===== src/rtl/gf_pkg.sv =====
// rtl/gf_pkg.sv - shared types, constants and helpers for the GF(2^M) digit-serial multiplier
//
// Contents:
//   gf_mult_state_t : controller state encoding {IDLE, CALC, DONE}
//   GF163_M         : NIST B-163 field degree
//   GF163_POLY      : low 163 bits of x^163 + x^7 + x^6 + x^3 + 1 (x^163 implicit)
//   gf_num_digits   : number of D-bit digits needed to cover M bits, ceil(M/D)
package gf_pkg;

    typedef enum logic [1:0] {
        IDLE = 2'd0,
        CALC = 2'd1,
        DONE = 2'd2
    } gf_mult_state_t;

    localparam int GF163_M = 163;
    localparam logic [162:0] GF163_POLY = 163'hC9;

    function automatic int gf_num_digits(input int m, input int d);
        return (m + d - 1) / d;
    endfunction

endpackage


===== src/rtl/gf_digit_step.sv =====
// rtl/gf_digit_step.sv - one combinational digit step of the MSB-first GF(2^M) multiplier
//
// Computes acc_next = (acc * x^D mod f) XOR (a_r * digit mod f), where f = x^M + poly.
//
// Ports:
//   acc      in  M  running accumulator
//   a_r      in  M  latched operand A
//   digit    in  D  current digit of B, bit i is the coefficient of x^i
//   poly     in  M  low M bits of the reduction polynomial
//   acc_next out M  reduced accumulator after this digit
module gf_digit_step #(
    parameter int M = 163,
    parameter int D = 4
) (
    input  logic [M-1:0] acc,
    input  logic [M-1:0] a_r,
    input  logic [D-1:0] digit,
    input  logic [M-1:0] poly,
    output logic [M-1:0] acc_next
);

    // Multiply by x and reduce: the bit shifted out of x^(M-1) folds back as poly.
    function automatic logic [M-1:0] mul_x(input logic [M-1:0] v, input logic [M-1:0] p);
        return (v << 1) ^ (v[M-1] ? p : '0);
    endfunction

    logic [M-1:0] shifted;
    logic [M-1:0] a_pow;
    logic [M-1:0] partial;

    always_comb begin
        shifted = acc;
        a_pow   = a_r;
        partial = '0;
        for (int i = 0; i < D; i++) begin
            shifted = mul_x(shifted, poly);
        end
        // a_pow walks through A*x^i mod f; each set digit bit selects one term.
        for (int i = 0; i < D; i++) begin
            if (digit[i]) begin
                partial = partial ^ a_pow;
            end
            a_pow = mul_x(a_pow, poly);
        end
        acc_next = shifted ^ partial;
    end

endmodule


===== src/rtl/gf_digit_mult.sv =====
// rtl/gf_digit_mult.sv - digit-serial GF(2^M) polynomial-basis multiplier with interleaved reduction
//
// Consumes D bits of B per clock, MSB first; the product is fully reduced when done fires.
// Optional build macro GF_DIGIT_MULT_RUNTIME_POLY_EN adds a poly input latched on start,
// otherwise the reduction polynomial is the constant parameter POLY.
//
// Ports:
//   clk     in  1  clock, rising edge
//   n_rst   in  1  asynchronous active-low reset
//   start   in  1  request, sampled only in IDLE
//   a       in  M  operand A, sampled on the accepted start
//   b       in  M  operand B, sampled on the accepted start
//   poly    in  M  (GF_DIGIT_MULT_RUNTIME_POLY_EN only) low M bits of f, sampled on start
//   busy    out 1  high while in CALC or DONE
//   done    out 1  one-cycle pulse, product valid from this cycle
//   product out M  A*B mod f, held until the next operation completes
module gf_digit_mult
    import gf_pkg::*;
#(
    parameter int           M    = GF163_M,
    parameter int           D    = 4,
    parameter logic [M-1:0] POLY = GF163_POLY
) (
    input  logic         clk,
    input  logic         n_rst,
    input  logic         start,
    input  logic [M-1:0] a,
    input  logic [M-1:0] b,
`ifdef GF_DIGIT_MULT_RUNTIME_POLY_EN
    input  logic [M-1:0] poly,
`endif
    output logic         busy,
    output logic         done,
    output logic [M-1:0] product
);

    localparam int K  = gf_num_digits(M, D);
    localparam int KD = K * D;
    localparam int CW = $clog2(K + 1);

    gf_mult_state_t state;
    gf_mult_state_t state_next;

    logic [M-1:0]  a_r;
    logic [M-1:0]  acc;
    logic [M-1:0]  acc_next;
    logic [M-1:0]  poly_use;
    logic [KD-1:0] b_r;
    logic [CW-1:0] cnt;
    logic          last_digit;

`ifdef GF_DIGIT_MULT_RUNTIME_POLY_EN
    logic [M-1:0] poly_r;
    assign poly_use = poly_r;
`else
    assign poly_use = POLY;
`endif

    assign last_digit = (cnt == CW'(K - 1));

    gf_digit_step #(
        .M(M),
        .D(D)
    ) u_step (
        .acc      (acc),
        .a_r      (a_r),
        .digit    (b_r[KD-1 -: D]),
        .poly     (poly_use),
        .acc_next (acc_next)
    );

    always_ff @(posedge clk or negedge n_rst) begin
        if (!n_rst) begin
            state <= IDLE;
        end else begin
            state <= state_next;
        end
    end

    always_comb begin
        state_next = state;
        case (state)
            IDLE:    if (start) state_next = CALC;
            CALC:    if (last_digit) state_next = DONE;
            DONE:    state_next = IDLE;
            default: state_next = IDLE;
        endcase
    end

    always_ff @(posedge clk or negedge n_rst) begin
        if (!n_rst) begin
            a_r     <= '0;
            b_r     <= '0;
            acc     <= '0;
            cnt     <= '0;
            product <= '0;
`ifdef GF_DIGIT_MULT_RUNTIME_POLY_EN
            poly_r  <= '0;
`endif
        end else begin
            case (state)
                IDLE: begin
                    if (start) begin
                        a_r    <= a;
                        // Zero padding sits above the MSB so it is consumed first and adds nothing.
                        b_r    <= KD'(b);
                        acc    <= '0;
                        cnt    <= '0;
`ifdef GF_DIGIT_MULT_RUNTIME_POLY_EN
                        poly_r <= poly;
`endif
                    end
                end
                CALC: begin
                    acc <= acc_next;
                    b_r <= b_r << D;
                    cnt <= cnt + 1'b1;
                    if (last_digit) begin
                        product <= acc_next;
                    end
                end
                default: ;
            endcase
        end
    end

    assign busy = (state == CALC) || (state == DONE);
    assign done = (state == DONE);

endmodule


===== config.mk =====
export PLATFORM = ihp-sg13g2
export DESIGN_NAME = gf_digit_mult
export DESIGN_NICKNAME = d
export VERILOG_FILES = /design/src/rtl/gf_pkg.sv /design/src/rtl/gf_digit_step.sv /design/src/rtl/gf_digit_mult.sv
export SDC_FILE = /design/constraint.sdc
export NUM_CORES = 2
export LEC_CHECK = 0
export ABC_CLOCK_PERIOD_IN_PS = 2900
export BUFFER_PORTS_ARGS = -buffer_cell sg13g2_buf_2
export CAP_MARGIN = 30
export CELL_PAD_IN_SITES_DETAIL_PLACEMENT = 1
export CELL_PAD_IN_SITES_GLOBAL_PLACEMENT = 2
export CORE_MARGIN = 24
export CORE_UTILIZATION = 42
export DETAILED_ROUTE_END_ITERATION = 10
export HOLD_SLACK_MARGIN = 0.02
export PLACE_DENSITY_LB_ADDON = 0.1
export SLEW_MARGIN = 10
export SYNTH_ARGS = -nofsm -noshare
export SYNTH_HDL_FRONTEND = slang
export SYNTH_SLANG_ARGS = --single-unit

===== constraint.sdc =====
create_clock -name clk -period 2.9 [get_ports clk]
set_input_delay 0.58 -clock clk [delete_from_list [all_inputs] [get_ports clk]]
set_output_delay 0.58 -clock clk [all_outputs]
set_load 0.01 [all_outputs]

==> results.cfg <==
[run_status]
status = complete, but fails checks
violations = max-fanout violations

[sta]
setup_viol = 0
tightest_slew_ps = 788
period_needed_ps = 1900
slew_headroom = 0.686
finalSetupTns_ps = 0
timing.final.crit_share = 0.655
finalHoldViolations = 0
clock_skew_ps = 23.5
timing.fmax_mhz = 526
drv_slew = 0
drv_fanout = 1
rsz0062_at_grt = false

[hold_path]
hold_path_class = reg2reg
hold_path_depth = 2
min_from = product[24]
hold_end = product[24]

[global_routing]
grt-ovfl-total = 0
grt_first_pass_wirelength_um = 226000
antenna_found_initial = 1
grt_util_all_layers = 0.0994
first_global_vias = 30100
grt_max_degree = 17

[synthesis]
syn_area_sq_mm = 0.0651
avgSynthCellArea_sq_um = 16.7
syn-num-nets = 4224
synth-seq-cells = 661
synth-main-ff-cell = dfrbpq_1
synthCells = 3895
synth_seq_area_share = 0.497
yosys_warnings = 1
synth_cell_types = 27

[floorplan]
rows = 103
dieArea_sq_mm = 0.195
die_w_um = 442
taps = 0
ios = 494
core_sq_mm = 0.153
start_util = 0.425
die_height_um = 442

[flow_run]
max-cap-violations = 0

[power]
p_leak_uw = 5.01
vdd_drop_max_v = 0.0351
total_power_uw = 45400
powerDensity_mw_per_mm2 = 608

[clock_network]
cts_buffer_depth = 3
insertion_delay_ps = 360
cts_tree = built
numClockSinks = 661
postCtsResizedCells = 0
cts_made_buffers = 100
htreeDepth = 4
clk_pin_slew_worst_paths_ps = 30
postCtsSetupBuffers = 0
root_buffer = buf_16
hold_buffers = 0

[placed_design]
place.gp.congestion = 0.545
placed_cell_area_sq_mm = 0.0695
post-place-cells = 4476
dp_hpwl_um = 123000
portBuffers = 493

[detailed_routing]
drc = 0
first_pass_iters = 4
vias = 26900
ant_nets = 0
wl_per_cell_um = 33.2
drt_iter0_drc = 1046
viasPerCell = 5.86
drt-total-wl_um = 153000

[critical_path]
r2r_slack_ps = 1000
critPathKind = reg2reg
rr_endpoint = b_r[37]
cpPeakStageDelay_ps = 250
worstPathCellList = nor2b_1, buf_1, buf_1, buf_1, buf_1, buf_1, buf_1, and2_1, a21oi_1, o21ai_1
cp_max_fo = 8
cpMostUsedCell = buf_1
cp.required_ps = 3110
start_kind = flop
r2r_cells = 10
slowest_stage = dfrbpq_1
worst_ep_arrival_time_ps = 2110
worstReg2RegStart = state[0]
crit_path_end_kind = flop

[finish]
antenna_cells = 0
stdcell_count = 4590
fin_area_sq_mm = 0.0746
nNetsFinal = 4907
final_cell_mix = nand2_1, dfrbpq_1, buf_2
post_route_cells_drive_above_1_share = 0.146
layout_commonest_cell = nand2_1
areaGrowthSynthToFinish_pct = 14.6
## synthesized netlist by cell type, types with 2 or more instances
master	count	area, sq um
nand2_1	1140	8270
dfrbpq_1	661	32400
xnor2_1	503	7300
o21ai_1	489	4440
buf_1	208	1510
xor2_1	170	2470
mux2_1	163	2960
a21oi_1	160	1450
and2_1	159	1440
buf_2	122	1110
buf_4	58	842
buf_8	19	448
inv_1	10	54.4
a22oi_1	8	86.8
a21o_1	4	50.8
buf_16	3	136
nor2_1	3	21.8
nor3_1	3	27.2
nand2b_1	2	18.1
nand4_1	2	21.8
nor2b_1	2	18.1
## final cells by class
| cell class | count | area, sq um |
|---|---|---|
| multi-input cells | 2813 | 28700 |
| inverters | 11 | 61.7 |
| flip-flops and latches | 661 | 32400 |
| repair buffers | 991 | 8370 |
| fillers | 10100 | 78600 |
| clock buffers | 114 | 5150 |
## how the worst max path moves through the flow
stage	start	to	slack, ps	depth (start not counted)
CTS	state[0]	b_r[37]	1020	10
global placement	start	acc[58]	720	7
global route	state[0]	b_r[136]	820	9
detailed placement	start	acc[30]	650	7
finish	state[0]	b_r[37]	1000	10
floorplan	start	a_r[160]	1550	6
## layer usage
layer | GRT usage | wire length (um) | share of wire | vias to the layer above
Metal2 | 0.231 | 79800 | 0.52 | 12400
Metal5 | 0 | 0 | 0 | -
Metal4 | 0.000575 | 959 | 0.0063 | 0
Metal3 | 0.171 | 71800 | 0.47 | 134
Metal1 | - | - | - | 14300
## metrics by stage
step	util	hold slack [ps]	worst slack (ps)
after global routing	0.487	273	817
final	0.487	276	999
after floorplan	-	262	1550
after CTS	0.487	282	1020
after global placement	0.453	269	715
after detailed placement	0.453	275	653
## power by group
| group | total [uW] | switching (uW) | internal, uW |
|---|---|---|---|
| Clock | 8570 | 2890 | 5670 |
| Combinational | 15400 | 8460 | 6950 |
| Sequential | 21400 | 2450 | 19000 |
## worst max-delay path, delay by kind of cell, from the launching register on
kind,cells,cell delay (ps)
AND/OR/NAND/NOR,2,360
buffers and inverters,6,1020
AO/OA/AOI/OAI,2,130
flip-flops,1,250
## cell families after synthesis
group / count (synthesis) / share of synthesized area
AO/OA/AOI/OAI: 661 / 0.0925
XOR/XNOR: 673 / 0.150
buffers and inverters: 421 / 0.0630
flip-flops: 661 / 0.497
multiplexers: 164 / 0.0457
AND/OR/NAND/NOR: 1315 / 0.152
## state kept, by name, summed over array words and instances, names as in the netlist
name,count
cnt,6
a_r,163
b_r,164
state,2
product,163
acc,163
Note: power is estimated with default switching activity, not from simulation.
